This design was run with modified .lib files in place of the original ASAP7 PDK's. Gate delays, capacitances and power were changed (see the excerpt below), so these are not the results of the original ASAP7. The PDK's .lef, .gds and wire RC files are unchanged.

### src/rtl/queue_occupancy_counter.sv
// Queue occupancy counter: synchronises and debounces the entry/exit sensors, turns rising
// edges into events and keeps a saturating occupancy, sticky error flags and a served total.
module queue_occupancy_counter #(
    parameter int unsigned N           = 3,
    parameter int unsigned MAX_COUNT   = 7,
    parameter int unsigned AFULL_LEVEL = 6,
    parameter int unsigned DB_CYCLES   = 4,
    parameter int unsigned SERVED_W    = 16
) (
    input  logic                clk,
    input  logic                rst,
    input  logic                sensor_a,
    input  logic                sensor_b,
    input  logic                clr_err,
    output logic [N-1:0]        pcount,
    output logic                full,
    output logic                empty,
    output logic                almost_full,
    output logic                entry_pulse,
    output logic                exit_pulse,
    output logic                reject_err,
    output logic                underflow_err,
    output logic [SERVED_W-1:0] served_cnt
);

    localparam int unsigned    CntW     = (DB_CYCLES > 1) ? $clog2(DB_CYCLES) : 1;
    localparam logic [CntW-1:0] CntLast = CntW'(DB_CYCLES - 1);
    localparam logic [N-1:0]    MaxCnt  = N'(MAX_COUNT);
    localparam logic [N-1:0]    AfLvl   = N'(AFULL_LEVEL);

    // Bit 0 is the entry sensor path, bit 1 the exit sensor path.
    logic [1:0]      sync1_q, s2_q, filt_q, filt_dly_q;
    logic [CntW-1:0] db_cnt_q [2];
    logic [1:0]      rise;

    logic [N-1:0]        pcount_d;
    logic [SERVED_W-1:0] served_d;
    logic                rej_set, und_set;

    always_ff @(posedge clk) begin
        if (rst) begin
            sync1_q    <= '0;
            s2_q       <= '0;
            filt_q     <= '0;
            filt_dly_q <= '0;
            for (int i = 0; i < 2; i++) db_cnt_q[i] <= '0;
        end else begin
            sync1_q    <= {sensor_b, sensor_a};
            s2_q       <= sync1_q;
            filt_dly_q <= filt_q;
            for (int i = 0; i < 2; i++) begin
                if (s2_q[i] == filt_q[i]) begin
                    db_cnt_q[i] <= '0;
                end else if (db_cnt_q[i] == CntLast) begin
                    filt_q[i]   <= s2_q[i];
                    db_cnt_q[i] <= '0;
                end else begin
                    db_cnt_q[i] <= db_cnt_q[i] + 1'b1;
                end
            end
        end
    end

    assign rise = filt_q & ~filt_dly_q;

    always_comb begin
        pcount_d = pcount;
        served_d = served_cnt;
        rej_set  = 1'b0;
        und_set  = 1'b0;
        case (rise)
            2'b11: served_d = served_cnt + 1'b1;  // simultaneous: occupancy unchanged
            2'b01: begin
                if (pcount < MaxCnt) pcount_d = pcount + 1'b1;
                else                 rej_set  = 1'b1;
            end
            2'b10: begin
                if (pcount != '0) begin
                    pcount_d = pcount - 1'b1;
                    served_d = served_cnt + 1'b1;
                end else begin
                    und_set = 1'b1;
                end
            end
            default: ;
        endcase
    end

    always_ff @(posedge clk) begin
        if (rst) begin
            pcount        <= '0;
            served_cnt    <= '0;
            entry_pulse   <= 1'b0;
            exit_pulse    <= 1'b0;
            reject_err    <= 1'b0;
            underflow_err <= 1'b0;
        end else begin
            pcount        <= pcount_d;
            served_cnt    <= served_d;
            entry_pulse   <= rise[0];
            exit_pulse    <= rise[1];
            // A new error outranks a simultaneous clear.
            reject_err    <= rej_set | (reject_err & ~clr_err);
            underflow_err <= und_set | (underflow_err & ~clr_err);
        end
    end

    assign full        = (pcount == MaxCnt);
    assign empty       = (pcount == '0);
    assign almost_full = (pcount >= AfLvl);

endmodule

### config.mk
export PLATFORM = asap7
export DESIGN_NAME = queue_occupancy_counter
export DESIGN_NICKNAME = d
export VERILOG_FILES = /design/src/rtl/queue_occupancy_counter.sv
export SDC_FILE = /design/constraint.sdc
export NUM_CORES = 1
export LEC_CHECK = 0
export BUFFER_PORTS_ARGS = -buffer_cell BUFx4_ASAP7_75t_R
export CORE_MARGIN = 1
export CORE_UTILIZATION = 60
export CORNER = TC
export DETAILED_ROUTE_END_ITERATION = 12
export GPL_TIMING_DRIVEN = 1
export PLACE_DENSITY = 0.95
export RECOVER_POWER = 25
export SKIP_LAST_GASP = 1
export SLEW_MARGIN = 10
export SYNTH_ARGS = -nofsm -noshare
export SYNTH_HDL_FRONTEND = slang
export SYNTH_SLANG_ARGS = --single-unit
export TC_NLDM_LIB_FILES = /design/modified/asap7sc7p5t_AO_RVT_TT_nldm_211120.lib /design/modified/asap7sc7p5t_INVBUF_RVT_TT_nldm_220122.lib /design/modified/asap7sc7p5t_OA_RVT_TT_nldm_211120.lib /design/modified/asap7sc7p5t_SIMPLE_RVT_TT_nldm_211120.lib /design/modified/asap7sc7p5t_SEQ_RVT_TT_nldm_220123.lib
export TNS_END_PERCENT = 50
### constraint.sdc
# times in ps, capacitances in fF
create_clock -name clk -period 450 [get_ports clk]
set_input_delay 45 -clock clk [delete_from_list [all_inputs] [get_ports clk]]
set_output_delay 45 -clock clk [all_outputs]
set_load 2 [all_outputs]
### asap7_excerpts/config.mk
# Some lines of asap7/config.mk
# A value set with ?= is a default, which the design's own settings replace.
export DONT_USE_CELLS          = *x1p*_ASAP7* *xp*_ASAP7*
export DONT_USE_CELLS          += SDF* ICG*
export IO_PLACER_H             ?= M4
export IO_PLACER_V             ?= M5
export PLACE_DENSITY ?= 0.60
export MIN_ROUTING_LAYER       ?= M2
export MIN_CLK_ROUTING_LAYER   ?= M4
export MAX_ROUTING_LAYER       ?= M7
### asap7_excerpts/tech.lef
# Some lines of asap7/lef/asap7_tech_1x_201209.lef
LAYER M1
  TYPE ROUTING ;
  DIRECTION VERTICAL ;
  PITCH 0.036 ;
  WIDTH 0.018 ;
END M1
LAYER M2
  TYPE ROUTING ;
  DIRECTION HORIZONTAL ;
  WIDTH 0.018 ;
  PITCH 0.045 0.036 ;
END M2
LAYER M3
  TYPE ROUTING ;
  DIRECTION VERTICAL ;
  PITCH 0.036 ;
  WIDTH 0.018 ;
END M3
LAYER M4
  TYPE ROUTING ;
  DIRECTION HORIZONTAL ;
  PITCH 0.048 ;
  WIDTH 0.024 ;
END M4
LAYER M5
  TYPE ROUTING ;
  DIRECTION VERTICAL ;
  PITCH 0.048 ;
  WIDTH 0.024 ;
END M5
LAYER M6
  TYPE ROUTING ;
  DIRECTION HORIZONTAL ;
  PITCH 0.064 ;
  WIDTH 0.032 ;
END M6
LAYER M7
  TYPE ROUTING ;
  DIRECTION VERTICAL ;
  PITCH 0.064 ;
  WIDTH 0.032 ;
  TYPE ROUTING ;
  DIRECTION VERTICAL ;
END M7
# Some lines of asap7/lef/asap7sc7p5t_28_R_1x_220121a.lef
SITE asap7sc7p5t
  CLASS CORE ;
  SIZE 0.054 BY 0.270 ;
END asap7sc7p5t
### asap7_excerpts/setRC.tcl
# Some lines of asap7/setRC.tcl
# kohm/um and fF/um, for estimates until the routed wires are extracted.
set_layer_rc -layer M2 -resistance 4.62311E-02 -capacitance 1.84542E-01
set_layer_rc -layer M3 -resistance 3.63251E-02 -capacitance 1.53955E-01
set_layer_rc -layer M4 -resistance 2.03083E-02 -capacitance 1.89434E-01
set_layer_rc -layer M5 -resistance 1.93005E-02 -capacitance 1.71593E-01
set_layer_rc -layer M6 -resistance 1.18619E-02 -capacitance 1.76146E-01
set_layer_rc -layer M7 -resistance 1.25311E-02 -capacitance 1.47030E-01
set_wire_rc -signal -resistance 3.23151E-02 -capacitance 1.73323E-01
set_wire_rc -clock -resistance 5.13971E-02 -capacitance 1.44549E-01
### asap7_excerpts/modified/cells.lib
/* modified .lib: these are not the original PDK's values */
/* An excerpt, not the whole library; the values are the modified ones that the flow read. Cells:
   for some kinds of gate, the type with the most total area after synthesis (run 1). Some cells of
   the worst setup path after synthesis (run 1) are included. Some of that path's arcs have their
   delay table, with only the index points near the path's slews and loads. Further tables are
   examples, with their first few index points only. All files have the units and conditions of the
   first. Everything else is left out. */
/* /design/modified/asap7sc7p5t_AO_RVT_TT_nldm_211120.lib (modified) */
library (asap7sc7p5t_AO_RVT_TT_nldm_211120) {
  delay_model : table_lookup;
  capacitive_load_unit (1,ff);
  leakage_power_unit : "1pW";
  time_unit : "1ps";
  voltage_unit : "1V";
  nom_voltage : 0.7;
  lu_table_template (delay_template_7x7_x1) {
    variable_1 : input_net_transition;
    variable_2 : total_output_net_capacitance;
  }
  cell (AO22x1_ASAP7_75t_R) {
    area : 0.13122;
    leakage_power () {
      value : 129.416;
    }
    pin (Y) {
      direction : output;
      function : "(A1 * A2) + (B1 * B2)";
      max_capacitance : 46.08;
      timing () {
        related_pin : "A1";
        timing_sense : positive_unate;
        timing_type : combinational;
        cell_rise (delay_template_7x7_x1) {
          index_1 ("5, 10, 20");
          index_2 ("0.72, 1.44");
          values ( \
            "13.3973, 15.6851", \
            "14.152, 16.4381", \
            "15.6235, 17.9044" \
          );
        }
      }
    }
    pin (A1) {
      direction : input;
      capacitance : 0.36582;
      rise_capacitance : 0.36582;
      fall_capacitance : 0.365281;
    }
    pin (A2) {
      direction : input;
      capacitance : 0.400404;
      rise_capacitance : 0.396174;
      fall_capacitance : 0.400404;
    }
    pin (B1) {
      direction : input;
      capacitance : 0.388993;
      rise_capacitance : 0.388993;
      fall_capacitance : 0.383757;
    }
    pin (B2) {
      direction : input;
      capacitance : 0.414973;
      rise_capacitance : 0.414973;
      fall_capacitance : 0.414774;
    }
  }
}
/* /design/modified/asap7sc7p5t_INVBUF_RVT_TT_nldm_220122.lib (modified) */
library (asap7sc7p5t_INVBUF_RVT_TT_nldm_211120) {
  lu_table_template (delay_template_7x7_x1) {
    variable_1 : input_net_transition;
    variable_2 : total_output_net_capacitance;
  }
  power_lut_template (power_template_7x7_x1) {
    variable_1 : input_transition_time;
    variable_2 : total_output_net_capacitance;
  }
  cell (BUFx6f_ASAP7_75t_R) {
    area : 0.1458;
    leakage_power () {
      value : 581.166;
    }
    pin (Y) {
      direction : output;
      function : "A";
      max_capacitance : 184.32;
      timing () {
        related_pin : "A";
        timing_sense : positive_unate;
        timing_type : combinational;
        cell_fall (delay_template_7x7_x1) {
          index_1 ("5, 10, 20");
          index_2 ("5.76, 11.52");
          values ( \
            "10.1384, 12.2439", \
            "11.1643, 13.274", \
            "13.1482, 15.2582" \
          );
        }
      }
    }
    pin (A) {
      direction : input;
      capacitance : 1.53967;
      rise_capacitance : 1.53816;
      fall_capacitance : 1.53967;
    }
  }
  cell (INVx1_ASAP7_75t_R) {
    area : 0.04374;
    leakage_power () {
      value : 98.2249;
    }
    pin (Y) {
      direction : output;
      function : "!A";
      max_capacitance : 46.08;
      timing () {
        related_pin : "A";
        timing_sense : negative_unate;
        timing_type : combinational;
        cell_rise (delay_template_7x7_x1) {
          index_1 ("5, 10");
          index_2 ("0.72, 1.44");
          values ( \
            "5.52572, 7.873", \
            "6.95949, 9.29272" \
          );
        }
      }
      internal_power () {
        related_pin : "A";
        rise_power (power_template_7x7_x1) {
          index_1 ("5, 10, 20");
          index_2 ("0.72, 1.44");
          values ( \
            "0.119144, 0.122262", \
            "0.113912, 0.116853", \
            "0.112078, 0.113937" \
          );
        }
      }
    }
    pin (A) {
      direction : input;
      capacitance : 0.805906;
      rise_capacitance : 0.805906;
      fall_capacitance : 0.805541;
    }
  }
}
/* /design/modified/asap7sc7p5t_OA_RVT_TT_nldm_211120.lib (modified) */
library (asap7sc7p5t_OA_RVT_TT_nldm_211120) {
  lu_table_template (delay_template_7x7_x1) {
    variable_1 : input_net_transition;
    variable_2 : total_output_net_capacitance;
  }
  cell (OA211x2_ASAP7_75t_R) {
    area : 0.11664;
    leakage_power () {
      value : 237.669;
    }
    pin (Y) {
      direction : output;
      function : "(A1 * B * C) + (A2 * B * C)";
      max_capacitance : 92.16;
    }
    pin (A1) {
      direction : input;
      capacitance : 0.624758;
      rise_capacitance : 0.618397;
      fall_capacitance : 0.624758;
    }
    pin (A2) {
      direction : input;
      capacitance : 0.661642;
      rise_capacitance : 0.661313;
      fall_capacitance : 0.661642;
    }
    pin (B) {
      direction : input;
      capacitance : 0.504079;
      rise_capacitance : 0.504079;
      fall_capacitance : 0.496063;
    }
    pin (C) {
      direction : input;
      capacitance : 0.517701;
      rise_capacitance : 0.517701;
      fall_capacitance : 0.506696;
    }
  }
  cell (OAI21x1_ASAP7_75t_R) {
    area : 0.11664;
    pin (Y) {
      direction : output;
      function : "(!A1 * !A2) + (!B)";
      max_capacitance : 46.08;
      timing () {
        related_pin : "A1";
        timing_sense : negative_unate;
        timing_type : combinational;
        cell_rise (delay_template_7x7_x1) {
          index_1 ("5, 10");
          index_2 ("0.72, 1.44");
          values ( \
            "7.02549, 8.96335", \
            "8.05705, 10.0144" \
          );
        }
      }
    }
    pin (A1) {
      direction : input;
      capacitance : 1.42387;
      rise_capacitance : 1.42387;
      fall_capacitance : 1.40422;
    }
    pin (A2) {
      direction : input;
      capacitance : 1.2192;
      rise_capacitance : 1.2192;
      fall_capacitance : 1.2191;
    }
    pin (B) {
      direction : input;
      capacitance : 1.60088;
      rise_capacitance : 1.59814;
      fall_capacitance : 1.60088;
    }
  }
}
/* /design/modified/asap7sc7p5t_SIMPLE_RVT_TT_nldm_211120.lib (modified) */
library (asap7sc7p5t_SIMPLE_RVT_TT_nldm_211120) {
  lu_table_template (delay_template_7x7_x1) {
    variable_1 : input_net_transition;
    variable_2 : total_output_net_capacitance;
  }
  power_lut_template (power_template_7x7_x1) {
    variable_1 : input_transition_time;
    variable_2 : total_output_net_capacitance;
  }
  cell (AND3x1_ASAP7_75t_R) {
    area : 0.08748;
    leakage_power () {
      value : 213.611;
    }
    pin (Y) {
      direction : output;
      function : "(A * B * C)";
      max_capacitance : 46.08;
      internal_power () {
        related_pin : "C";
        rise_power (power_template_7x7_x1) {
          index_1 ("5, 10");
          index_2 ("0.72, 1.44");
          values ( \
            "0.129802, 0.135464", \
            "0.125534, 0.130937" \
          );
        }
      }
    }
    pin (A) {
      direction : input;
      capacitance : 0.778477;
      rise_capacitance : 0.777615;
      fall_capacitance : 0.778477;
    }
    pin (B) {
      direction : input;
      capacitance : 0.72998;
      rise_capacitance : 0.72998;
      fall_capacitance : 0.714253;
    }
    pin (C) {
      direction : input;
      capacitance : 0.729023;
      rise_capacitance : 0.729023;
      fall_capacitance : 0.711846;
    }
  }
  cell (AND3x2_ASAP7_75t_R) {
    area : 0.10206;
    pin (Y) {
      direction : output;
      function : "(A * B * C)";
      max_capacitance : 92.16;
      timing () {
        related_pin : "C";
        timing_sense : positive_unate;
        timing_type : combinational;
        cell_rise (delay_template_7x7_x1) {
          index_1 ("10, 20");
          index_2 ("1.44, 2.88");
          values ( \
            "19.45, 22.2422", \
            "20.6106, 23.3972" \
          );
        }
      }
    }
    pin (A) {
      direction : input;
      capacitance : 0.779405;
      rise_capacitance : 0.777699;
      fall_capacitance : 0.779405;
    }
    pin (B) {
      direction : input;
      capacitance : 0.727063;
      rise_capacitance : 0.727063;
      fall_capacitance : 0.711967;
    }
    pin (C) {
      direction : input;
      capacitance : 0.77103;
      rise_capacitance : 0.77103;
      fall_capacitance : 0.754863;
    }
  }
  cell (NAND2x1_ASAP7_75t_R) {
    area : 0.08748;
    leakage_power () {
      value : 113.132;
    }
    pin (Y) {
      direction : output;
      function : "(!A) + (!B)";
      max_capacitance : 46.08;
      timing () {
        related_pin : "A";
        timing_sense : negative_unate;
        timing_type : combinational;
        cell_rise (delay_template_7x7_x1) {
          index_1 ("5, 10, 20");
          index_2 ("0.72, 1.44, 2.88");
          values ( \
            "6.4338, 8.27161, 11.8561", \
            "7.49735, 9.39548, 12.968", \
            "9.76543, 11.6278, 15.2446" \
          );
        }
      }
    }
    pin (A) {
      direction : input;
      capacitance : 0.970379;
      rise_capacitance : 0.970379;
      fall_capacitance : 0.934892;
    }
    pin (B) {
      direction : input;
      capacitance : 0.970524;
      rise_capacitance : 0.969066;
      fall_capacitance : 0.970524;
    }
  }
  cell (NOR2x1_ASAP7_75t_R) {
    area : 0.08748;
    leakage_power () {
      value : 180.538;
    }
    pin (Y) {
      direction : output;
      function : "(!A * !B)";
      max_capacitance : 46.08;
      timing () {
        related_pin : "A";
        timing_sense : negative_unate;
        timing_type : combinational;
        cell_rise (delay_template_7x7_x1) {
          index_1 ("5, 10");
          index_2 ("0.72, 1.44, 2.88");
          values ( \
            "8.07165, 10.5117, 15.3186", \
            "9.37932, 11.8386, 16.6705" \
          );
        }
      }
    }
    pin (A) {
      direction : input;
      capacitance : 1.29175;
      rise_capacitance : 1.24323;
      fall_capacitance : 1.29175;
    }
    pin (B) {
      direction : input;
      capacitance : 1.31216;
      rise_capacitance : 1.31216;
      fall_capacitance : 1.30898;
    }
  }
  cell (OR2x2_ASAP7_75t_R) {
    area : 0.08748;
    pin (Y) {
      direction : output;
      function : "(A) + (B)";
      max_capacitance : 92.16;
      timing () {
        related_pin : "A";
        timing_sense : positive_unate;
        timing_type : combinational;
        cell_fall (delay_template_7x7_x1) {
          index_1 ("10, 20");
          index_2 ("1.44, 2.88");
          values ( \
            "13.8132, 15.7304", \
            "15.2709, 17.1892" \
          );
        }
      }
    }
    pin (A) {
      direction : input;
      capacitance : 0.476314;
      rise_capacitance : 0.465731;
      fall_capacitance : 0.476314;
    }
    pin (B) {
      direction : input;
      capacitance : 0.489518;
      rise_capacitance : 0.489518;
      fall_capacitance : 0.488385;
    }
  }
  cell (OR3x1_ASAP7_75t_R) {
    area : 0.08748;
    leakage_power () {
      value : 186.706;
    }
    pin (Y) {
      direction : output;
      function : "(A) + (B) + (C)";
      max_capacitance : 46.08;
    }
    pin (A) {
      direction : input;
      capacitance : 0.556018;
      rise_capacitance : 0.556018;
      fall_capacitance : 0.554047;
    }
    pin (B) {
      direction : input;
      capacitance : 0.519878;
      rise_capacitance : 0.509238;
      fall_capacitance : 0.519878;
    }
    pin (C) {
      direction : input;
      capacitance : 0.520147;
      rise_capacitance : 0.508515;
      fall_capacitance : 0.520147;
    }
  }
  cell (OR4x1_ASAP7_75t_R) {
    area : 0.10206;
    pin (Y) {
      direction : output;
      function : "(A) + (B) + (C) + (D)";
      max_capacitance : 46.08;
      timing () {
        related_pin : "A";
        timing_sense : positive_unate;
        timing_type : combinational;
        cell_fall (delay_template_7x7_x1) {
          index_1 ("20, 40");
          index_2 ("1.44, 2.88, 5.76");
          values ( \
            "21.8138, 25.5011, 31.6869", \
            "25.0079, 28.6663, 34.857" \
          );
        }
      }
    }
    pin (A) {
      direction : input;
      capacitance : 0.560404;
      rise_capacitance : 0.560404;
      fall_capacitance : 0.556948;
    }
    pin (B) {
      direction : input;
      capacitance : 0.518744;
      rise_capacitance : 0.50861;
      fall_capacitance : 0.518744;
    }
    pin (C) {
      direction : input;
      capacitance : 0.51491;
      rise_capacitance : 0.504807;
      fall_capacitance : 0.51491;
    }
    pin (D) {
      direction : input;
      capacitance : 0.533198;
      rise_capacitance : 0.521504;
      fall_capacitance : 0.533198;
    }
  }
  cell (OR5x1_ASAP7_75t_R) {
    area : 0.11664;
    pin (Y) {
      direction : output;
      function : "(A) + (B) + (C) + (D) + (E)";
      max_capacitance : 46.08;
      timing () {
        related_pin : "E";
        timing_sense : positive_unate;
        timing_type : combinational;
        cell_fall (delay_template_7x7_x1) {
          index_1 ("10, 20");
          index_2 ("2.88, 5.76, 11.52");
          values ( \
            "32.6687, 39.3109, 50.7978", \
            "33.7236, 40.3649, 51.8624" \
          );
        }
      }
    }
    pin (A) {
      direction : input;
      capacitance : 0.485661;
      rise_capacitance : 0.485661;
      fall_capacitance : 0.484379;
    }
    pin (B) {
      direction : input;
      capacitance : 0.441487;
      rise_capacitance : 0.430667;
      fall_capacitance : 0.441487;
    }
    pin (C) {
      direction : input;
      capacitance : 0.439926;
      rise_capacitance : 0.428795;
      fall_capacitance : 0.439926;
    }
    pin (D) {
      direction : input;
      capacitance : 0.440518;
      rise_capacitance : 0.429619;
      fall_capacitance : 0.440518;
    }
    pin (E) {
      direction : input;
      capacitance : 0.475587;
      rise_capacitance : 0.463898;
      fall_capacitance : 0.475587;
    }
  }
  cell (XNOR2x1_ASAP7_75t_R) {
    area : 0.17496;
    leakage_power () {
      value : 401.962;
    }
    pin (Y) {
      direction : output;
      function : "(A * B) + (!A * !B)";
      max_capacitance : 46.08;
      timing () {
        related_pin : "A";
        timing_sense : positive_unate;
        timing_type : combinational;
        when : "B";
        cell_rise (delay_template_7x7_x1) {
          index_1 ("5, 10, 20");
          index_2 ("0.72, 1.44");
          values ( \
            "10.6738, 11.877", \
            "11.4687, 12.619", \
            "13.2022, 14.3468" \
          );
        }
      }
    }
    pin (A) {
      direction : input;
      capacitance : 1.45878;
      rise_capacitance : 1.42691;
      fall_capacitance : 1.45878;
    }
    pin (B) {
      direction : input;
      capacitance : 1.4557;
      rise_capacitance : 1.44522;
      fall_capacitance : 1.4557;
    }
  }
}
/* /design/modified/asap7sc7p5t_SEQ_RVT_TT_nldm_220123.lib (modified) */
library (asap7sc7p5t_SEQ_RVT_TT_nldm_220123) {
  lu_table_template (delay_template_7x7) {
    variable_1 : input_net_transition;
    variable_2 : total_output_net_capacitance;
  }
  power_lut_template (passive_power_template_7x1) {
    variable_1 : input_transition_time;
  }
  cell (DFFHQNx1_ASAP7_75t_R) {
    area : 0.2916;
    leakage_power () {
      value : 415.824;
    }
    pin (QN) {
      direction : output;
      function : "IQN";
      max_capacitance : 46.08;
      timing () {
        related_pin : "CLK";
        timing_sense : non_unate;
        timing_type : rising_edge;
        cell_fall (delay_template_7x7) {
          index_1 ("5, 10");
          index_2 ("1.44, 2.88, 5.76");
          values ( \
            "31.8963, 37.1353, 44.9639", \
            "32.9909, 38.2304, 46.0592" \
          );
        }
      }
    }
    pin (CLK) {
      direction : input;
      capacitance : 0.631399;
      rise_capacitance : 0.631041;
      fall_capacitance : 0.631399;
      internal_power () {
        when : "(!D * !QN)";
        fall_power (passive_power_template_7x1) {
          index_1 ("5, 10");
          values ( \
            "0.728773, 0.724414" \
          );
        }
      }
    }
    pin (D) {
      direction : input;
      capacitance : 0.743233;
      rise_capacitance : 0.743233;
      fall_capacitance : 0.739089;
    }
    ff (IQN,IQNN) {
      clocked_on : "CLK";
      next_state : "!D";
    }
  }
}
# results with the modified .lib
# Use of the excerpt's cells after synthesis (run 1)
# synth_cells_by_type
cell,count,total_area_um2
DFFHQNx1,35,10.206
INVx1,31,1.356
AND3x1,11,0.962
NAND2x1,11,0.962
OA211x2,7,0.816
OR3x1,8,0.700
XNOR2x1,4,0.700
NOR2x1,7,0.612
OAI21x1,5,0.583
OR4x1,5,0.510
AND3x2,4,0.408
OR5x1,3,0.350
BUFx6f,2,0.292
AO22x1,2,0.262
OR2x2,2,0.175
types not in the excerpt (14),31,3.558
all cells,168,22.453

# Worst setup path after synthesis (run 1), arc by arc
# OpenSTA, ideal clock, no wires.
# synth_launch
path_kind,reg-to-reg
launch_clk_at_ps,0.0
# synth_arcs
cell,pins,edges,in_slew_ps,fanout,output_load_fF,cell_delay_ps
DFFHQNx1,CLK -> QN,rise -> fall,0.0,6,4.63,40.8
OR4x1,A -> Y,fall -> fall,29.0,3,1.55,23.5
OR5x1,E -> Y,fall -> fall,11.2,6,2.99,33.0
OR2x2,A -> Y,fall -> fall,18.1,1,1.54,15.1
BUFx6f,A -> Y,fall -> fall,6.5,9,8.98,11.6
OAI21x1,A1 -> Y,fall -> rise,8.3,1,0.77,7.9
AND3x2,C -> Y,rise -> rise,10.5,1,0.74,18.2
# synth_capture
t_arrival_ps,150.1
t_required_ps,440.1
path_slack_ps,289.9

# results with the modified .lib
==> summary.md, run 1 <==
The critical path crosses 5 cells after its start point. The worst hold path belongs to the class primary input to flop. Fill cells in the final layout number 183. The fraction of final layout cells sized beyond drive strength 1 is 36.0%, and the relative area change from synthesis to final layout is 19.0%.

The biggest cell delay along the critical path came out at 47 ps. The setup check on the worst reg-to-reg path leaves a slack of 276 ps. Setup repair after global routing left no endpoint under its margin.

The first detailed-routing pass ran for 3 iterations. The floorplan has 22 rows. The simple logic cell fraction of the synthesized area came out at 27.6%.

Of all flip-flops after synthesis, the portion carrying an async set or reset was 0%. The most critical setup path has its endpoint at served_cnt[14]. Vertical die dimension: 8.12 um. Clock tree synthesis selected as its root buffer the cell BUFx2_ASAP7_75t_R. The flow ran to the end, and the final reports show no timing, DRC or antenna violations.

The run gives 7.53% as the overall global routing resource usage. Of the available clock period, the critical path in the final layout requires 38.7%. The library cell used most frequently in the layout, excluding fill and tap cells, is DFFHQNx1_ASAP7_75t_R.

Once the clock tree was built, the setup fixing pass inserted 0 buffers. Number of global-route vias before repair: 1486. For this run, the post-layout net count is 204. By area, the combinational part of the netlist is dominated by simple AND/OR/NAND/NOR gates. The H-tree generated during clock tree synthesis spans 2 levels. The starting density of the core is 62.5%, and the number of failing setup endpoints in the final timing report is 0.

After detailed routing, the average wire length per cell comes to 1.54 um. The tools report the I/O pin count as 31. The final layout contains routed wiring with a total length of 376 um.

Along the worst path, the maximum fanout reaches 9. The first global-routing pass estimated 640 um of wire. For the share of synthesized area occupied by flip-flops and latches, the log shows 45.5%.

The die outline width was 8.12 um; the total number of vias was 1484. The number of clock sinks was 35. Once the clock tree was built, the resizer swapped 0 gates to a different size. For the worst voltage drop across the vdd grid, the log shows 2.31 mV. The cell leakage power was 46.7 nW. The worst setup path is launched from a flop. The area share of fa/ha/maj cells after synthesis is 0%. STA classifies the critical path endpoint as a flop. The count of buffer and inverter cells on the critical path is 0.

The DRC violation count after routing is 0, and the hold buffer count at cts is 0. The cell count after synthesis was 168. The clock skew after layout was 4.11 ps. The mean instance size in the synthesized netlist works out to 0.134 um2. The max-slew violation count was 0; the insertion delay of the later-clocked pin in the worst-skew pair was 32 ps. The worst max-slew margin expressed relative to the limit is 40.9%, and the time the worst path needs with I/O delays and setup is 174 ps. Count of buffers from port buffering: 30. After clock tree synthesis, the clock-pin slew on the worst setup and hold paths is 26 ps.

The detail route stage leaves a number of antenna-violating nets equal to 0. The top cell types in the final layout, fill and taps aside, are DFFHQNx1_ASAP7_75t_R (35), INVx1_ASAP7_75t_R (31), BUFx4_ASAP7_75t_R (30), AND3x1_ASAP7_75t_R (11), NAND2x1_ASAP7_75t_R (11). The floorplan step defined a die boundary enclosing 65.9 um2.

The total count of hold-check failures in the final report was 0; the via density per instance was 6.08. The startpoint identified for the worst register-to-register timing path is served_cnt[0]. The tools report the post-route non-filler standard cell count as 244. Entering global routing, the biggest net connects 30 pins. The count of routing violations after the opening detailed-route iteration is 59.

The largest total area in the synthesized netlist belongs to DFFHQNx1_ASAP7_75t_R. For the data arrival time at the worst-slack endpoint, the log shows 197 ps. In this run the biggest area consumer among cell types represents 45.5% of the synthesized area.

The mapped netlist covers 22.5 um2. TritonCTS built the clock tree. The count of yosys warnings during synthesis is 1, and the highest clock rate is 5.74 GHz. The share of the synthesized area in compound gates (AO/OA/AOI/OAI) came out at 10.5%. No sink is reached through more buffers than the 2 on the longest clock path.

In this run the standard cell core region covers 35.9 um2. Counting the buffers created by CTS gives 5. For the pin with the worst max-slew slack, the measured transition is 189 ps.

The synthesized design contains 35 register bits. The logs give 0 ps for the setup total negative slack and 21.9 ps for the final worst hold slack. The slowest library cell on the worst path was DFFHQNx1_ASAP7_75t_R.

The prevailing post-synth register cell is DFFHQNx1_ASAP7_75t_R. Data on the critical path is required at its endpoint by 473 ps. In this run the critical register-to-register path is captured at served_cnt[14]. Counting every net in the synthesized netlist gives 173.

At the end of routability-driven placement, the weighted congestion stood at 0.537. The worst setup path startpoint was served_cnt[0]. Counting cells, the worst reg-to-reg path comes to 5. The critical path is of the flop to flop type.

0 antenna diodes ended up in the layout. The kind of cell with the highest combined delay along the critical path is simple AND/OR/NAND/NOR gates. Summed over all nets, the half-perimeter wirelength after detailed placement is 296 um.

Counting distinct cell types in the post-synthesis netlist gives 29. The leftover overflow at the end of global routing was 0; the power density over the cells was 6830 nW/um2. Summing the areas of all xor and xnor instances in the mapped netlist gives 7.40% of the synthesized area. The number of placed cells counting well taps is 236, and the max-cap check violation count is 0. After synthesis, the cell types taking the most area are DFFHQNx1_ASAP7_75t_R (45%), INVx1_ASAP7_75t_R (6.0%), AND3x1_ASAP7_75t_R (4.3%). Walking the worst path, the cells encountered are OR4x1 -> OR5x1 -> OR2x2 -> OAI21x1 -> AND3x2.
[metal layers]
metal / global-route usage (%) / wire (um) / share of wire [%] / vias to the layer above
M1: - / - / - / 609
M2: 15.3 / 142 / 38 / 789
M3: 15.5 / 193 / 51 / 69
M4: 3.00 / 27 / 7.2 / 17
M5: 3.01 / 12 / 3.2 / 0
M6: 0 / 0 / 0 / 0
M7: 0 / 0 / 0 / -
[worst register-to-register path: stages (launching register included)]
cell                  delay, ps
DFFHQNx1_ASAP7_75t_R         47
OR4x1_ASAP7_75t_R            25
OR5x1_ASAP7_75t_R            36
OR2x2_ASAP7_75t_R            25
OAI21x1_ASAP7_75t_R          14
AND3x2_ASAP7_75t_R           19
[synthesized netlist by cell type, types with 2 or more instances]
cell	instances
OR5x1_ASAP7_75t_R	3
NAND2x1_ASAP7_75t_R	11
OR4x2_ASAP7_75t_R	3
AO22x1_ASAP7_75t_R	2
AO21x1_ASAP7_75t_R	2
OR3x1_ASAP7_75t_R	8
OAI21x1_ASAP7_75t_R	5
BUFx2_ASAP7_75t_R	3
OR4x1_ASAP7_75t_R	5
INVx1_ASAP7_75t_R	31
OR2x2_ASAP7_75t_R	2
AND3x1_ASAP7_75t_R	11
OA211x2_ASAP7_75t_R	7
AND2x2_ASAP7_75t_R	9
XNOR2x2_ASAP7_75t_R	2
XOR2x2_ASAP7_75t_R	4
NOR2x1_ASAP7_75t_R	7
XNOR2x1_ASAP7_75t_R	4
AND3x2_ASAP7_75t_R	4
DFFHQNx1_ASAP7_75t_R	35
BUFx6f_ASAP7_75t_R	2
[worst min-delay path by stage]
stage	cells past startpoint	to	start
2_1_floorplan	1	s2_q[0]	sync1_q[0]
3_3_place_gp	1	s2_q[0]	sync1_q[0]
3_5_place_dp	1	s2_q[0]	sync1_q[0]
4_1_cts	2	pcount[2]	rst
5_1_grt	2	pcount[2]	rst
6_report	2	pcount[2]	rst
[report_power, final]
group	total [mW]	switching [mW]	internal (mW)	leakage (nW)
combinational	0.00458	0.00243	0.00212	31.8
clock	0.0606	0.0416	0.0189	0.975
sequential	0.117	0.000537	0.117	13.9
total	0.183	0.0446	0.138	46.7
[cells by family after synthesis]
family,after synthesis
AOI/OAI and AO/OA,20
xor gates and xnor gates,10
buffers and inverters,37
DFF,35
and+or+nand+nor,66
[final cells by class]
class                           instances  area (um2)  share of cell area (%)
Sequential cell                        35        10.2                    38.2
Clock buffer                            5       0.365                    1.36
Timing Repair Buffer                   30        3.06                    11.5
Tap cell                               44        1.28                    4.80
Clock inverter                          3       0.233                   0.873
Inverter                               31        1.36                    5.08
Multi-Input combinational cell         96        10.2                    38.2
[registers in the layout (all words and copies together) (netlist names)]
name and count:
underflow_err 1, db_cnt_q 4, sync1_q 2, filt_dly_q 2, pcount 3, filt_q 2, entry_pulse 1, served_cnt 16
s2_q 2, exit_pulse 1, reject_err 1
[stage by stage]
| stage | setup WS [ps] | utilization [%] | cell area [um2] | total power [mW] |
|---|---|---|---|---|
| floorplan | 290 | - | 22.5 | 0.126 |
| global placement | 255 | 72.7 | 26.1 | 0.127 |
| detailed placement | 252 | 72.7 | 26.1 | 0.127 |
| CTS | 277 | 74.4 | 26.7 | 0.182 |
| global route | 272 | 74.4 | 26.7 | 0.185 |
| finish | 276 | 74.4 | 26.7 | 0.183 |
No activity file was read; power rests on OpenSTA's default activity.
==> run 2: changes to the inputs <==
--- a/config.mk
+++ b/config.mk
@@ -7,11 +7,11 @@
 export LEC_CHECK = 0
 export BUFFER_PORTS_ARGS = -buffer_cell BUFx4_ASAP7_75t_R
 export CORE_MARGIN = 1
-export CORE_UTILIZATION = 60
+export CORE_UTILIZATION = 55
 export CORNER = TC
 export DETAILED_ROUTE_END_ITERATION = 12
 export GPL_TIMING_DRIVEN = 1
-export PLACE_DENSITY = 0.95
+export PLACE_DENSITY = 0.92
 export RECOVER_POWER = 25
 export SKIP_LAST_GASP = 1
 export SLEW_MARGIN = 10
==> constraint.sdc (replaced) <==
# times in ps, capacitances in fF
create_clock -name clk -period 180 [get_ports clk]
set_input_delay 18 -clock clk [delete_from_list [all_inputs] [get_ports clk]]
set_output_delay 18 -clock clk [all_outputs]
set_load 2 [all_outputs]
# results with the modified .lib
==> run 2 against run 1 <==
Against the previous run: combinational power grew to 2.9 times the previous value; die area grew 6.8%; utilization shrank 4.8 points; wire length shrank 4.3%; via count grew 1.2%; global-route usage shrank 0.65 points; cell area grew 2.2%; setup slack lost 260 ps.
==> summary.md, run 2 (synthesis results as in run 1) <==
The die covers 70.4 um2. The register with the most flip-flops in the layout has 16 of them. The final layout contains routed wiring with a total length of 360 um. The final worst hold slack is 3.79 ps, and the number of placed cells counting well taps is 242. The worst voltage drop across the vdd grid was 6.51 mV; the M4 layer wire length in the routed design was 27 um. The clock period could shrink to 168 ps.

The number of antenna-violating nets in the routed design is 0. The element type at the critical path end is a flop. Highest routing layer actually used: M5. The largest registers in the layout are served_cnt: 16 flops, db_cnt_q: 4 flops, pcount: 3 flops.

Entering global routing, the biggest net connects 22 pins. For this run, the detailed router's first-pass iteration total came to 2. In this run the clock root is driven by a BUFx2_ASAP7_75t_R. Power spread over the standard cell area amounts to 16800 nW/um2. Dividing the detail-routed via count by the number of cells gives 5.94. The max-cap check violation count was 0; the fraction of power spent switching nets was 24.4%. In this run, the number of DRC markers left after iteration 0 of detailed routing was 31. The run gives 0 as the leftover overflow at the end of global routing. The run gives 12 ps as the worst setup slack for register-to-register paths.

The die is 8.39 um tall. The tools report the total count of hold-check failures in the final report as 0. Global routing used 6.88% of the available tracks. The analysis attributes to cell leakage a power of 47.9 nW.

For the worst setup path, the data arrival time is 192 ps. The library cells used most frequently in the layout, excluding fill and tap cells, are DFFHQNx1_ASAP7_75t_R (35), INVx1_ASAP7_75t_R (31), BUFx4_ASAP7_75t_R (29), AND3x1_ASAP7_75t_R (11), NAND2x1_ASAP7_75t_R (11). The run gives 3.94 ps as the clock skew after layout.

Setup total negative slack: 0 ps. Based on the critical path, the design can be clocked at up to 5.96 GHz. The routability congestion estimate from global placement is 0.492, and the data required time of the critical path is 204 ps.

Buffers added to address setup during post-CTS repair amount to 0. The later pin in the worst-skew pair is clocked with a latency of 32 ps. The logs give 35 for the number of clock sinks and 0 for the DRC violation count after routing. The internal power is 0.346 mW, and the final clock period utilization by the worst path is 93.3%.

Of the total power, registers draw 64.0%. Largest fanout on the critical path: 9. The flow ran to the end, and the final reports show no timing, DRC or antenna violations. Setup repair after global routing left no endpoint under its margin.

The register with the most flip-flops in the final layout is served_cnt. The design draws 0.458 mW. Critical path start-end classification: flop to flop. In this run the number of H-tree levels came out at 2. For this block, the via count after detailed routing is 1502.

TritonCTS created 5 clock buffers. At the pin with the least slew margin, the transition time is 58.3 ps. The tools report the M2 wire length as 124 um. The relative area change from synthesis to final layout was 21.6%; the detailed-placement wirelength estimate was 281 um. The die outline width came out at 8.39 um. The first global-routing pass estimated 604 um of wire.

TritonCTS built the clock tree. The clock passes through at most 2 buffers. After detailed routing, the average wire length per cell comes to 1.42 um. Total net switching power: 0.112 mW.

The floorplan has 23 rows. The number of antenna repair diodes is 0, and the net count of the finished layout is 211. The library cell used most frequently in the layout, excluding fill and tap cells, is DFFHQNx1_ASAP7_75t_R.

The worst max-slew margin expressed relative to the limit is 81.8%. After floorplanning, the core was sized to cover 39.2 um2. For this configuration, the core starts out at a cell density of 57.2%. Of the total power, combinational logic draws 2.9%. The min-delay analysis places its worst path in the category primary input to flop.

I/O pin count: 31. The logs give 33.1% for the relative contribution of the clock network to total power and 27.3 um2 for the cell area after layout. The logs give 1476 for the number of global-route vias before repair and 0 for the number of failing setup endpoints in the final timing report. Wire segments on M3 add up to 188 um in the final route. The logs give 253 for the post-route non-filler standard cell count and 0 for the max-slew violation count. The instance area after placement was 26.6 um2. STA classifies the critical path startpoint as a flop. Clock-pin slew was measured on the worst setup and hold paths at 25 ps.

In the final layout, the share of cells above drive strength 1 is 38.2%. During placement, the flow inserted port buffers numbering 30.
[run 2: cell count changes in the layout (fill, tap and decap cells not counted)]
cell               previous run  this run
BUFx4_ASAP7_75t_R            30        29
BUFx3_ASAP7_75t_R             0         3
BUFx2_ASAP7_75t_R             5        10
INVx4_ASAP7_75t_R             2         0
INVx5_ASAP7_75t_R             0         1
INVx3_ASAP7_75t_R             0         1
[run 2: layout make-up]
class | count | area, um2
Clock buffer | 5 | 0.365
Fill cell | 188 | 11.9
Tap cell | 46 | 1.34
Timing Repair Buffer | 37 | 3.59
Inverter | 31 | 1.36
Sequential cell | 35 | 10.2
Clock inverter | 3 | 0.233
Multi-Input combinational cell | 96 | 10.2
[run 2: what timing repair did]
item | 4_1_cts | 5_1_grt
gates resized for setup | 0 | 0
hold endpoints to repair | 6 | 0
hold buffers | 3 | 0
[run 2: critical path, stage by stage, from the launching register on]
cell and delay [ps]:
DFFHQNx1_ASAP7_75t_R 42, OR4x1_ASAP7_75t_R 26, OR5x1_ASAP7_75t_R 35, OR2x2_ASAP7_75t_R 24, OAI21x1_ASAP7_75t_R 12, AND3x2_ASAP7_75t_R 19
[run 2: path summary, 6_finish.rpt]
kind | startpoint | end | cells past startpoint
setup / recovery | served_cnt[2] | served_cnt[14] | 5
hold / removal | rst | pcount[2] | 3
setup reg to reg | served_cnt[2] | served_cnt[14] | 5
hold reg to reg | sync1_q[0] | s2_q[0] | 1
[run 2: per-stage QoR]
step	setup WS (ps)	util (%)
2_1_floorplan	19.9	-
3_3_place_gp	21.6	67.7
3_5_place_dp	16.7	67.7
4_1_cts	13.5	69.8
5_1_grt	7.88	69.6
6_report	12.1	69.6
[run 2: per-layer routing]
metal | vias up | track usage [%]
M4 | 28 | 3.24
M1 | 619 | -
M5 | 0 | 2.90
M7 | - | 0
M3 | 83 | 14.4
M6 | 0 | 0
M2 | 772 | 13.1
[run 2: power groups by stage]
stage / combinational [mW] / clock (mW) / sequential (mW)
2_1_floorplan: 0.0103 / 0 / 0.306
3_3_place_gp: 0.0127 / 0 / 0.306
3_5_place_dp: 0.0128 / 0 / 0.306
4_1_cts: 0.0144 / 0.152 / 0.294
5_1_grt: 0.0137 / 0.160 / 0.293
6_report: 0.0132 / 0.152 / 0.293
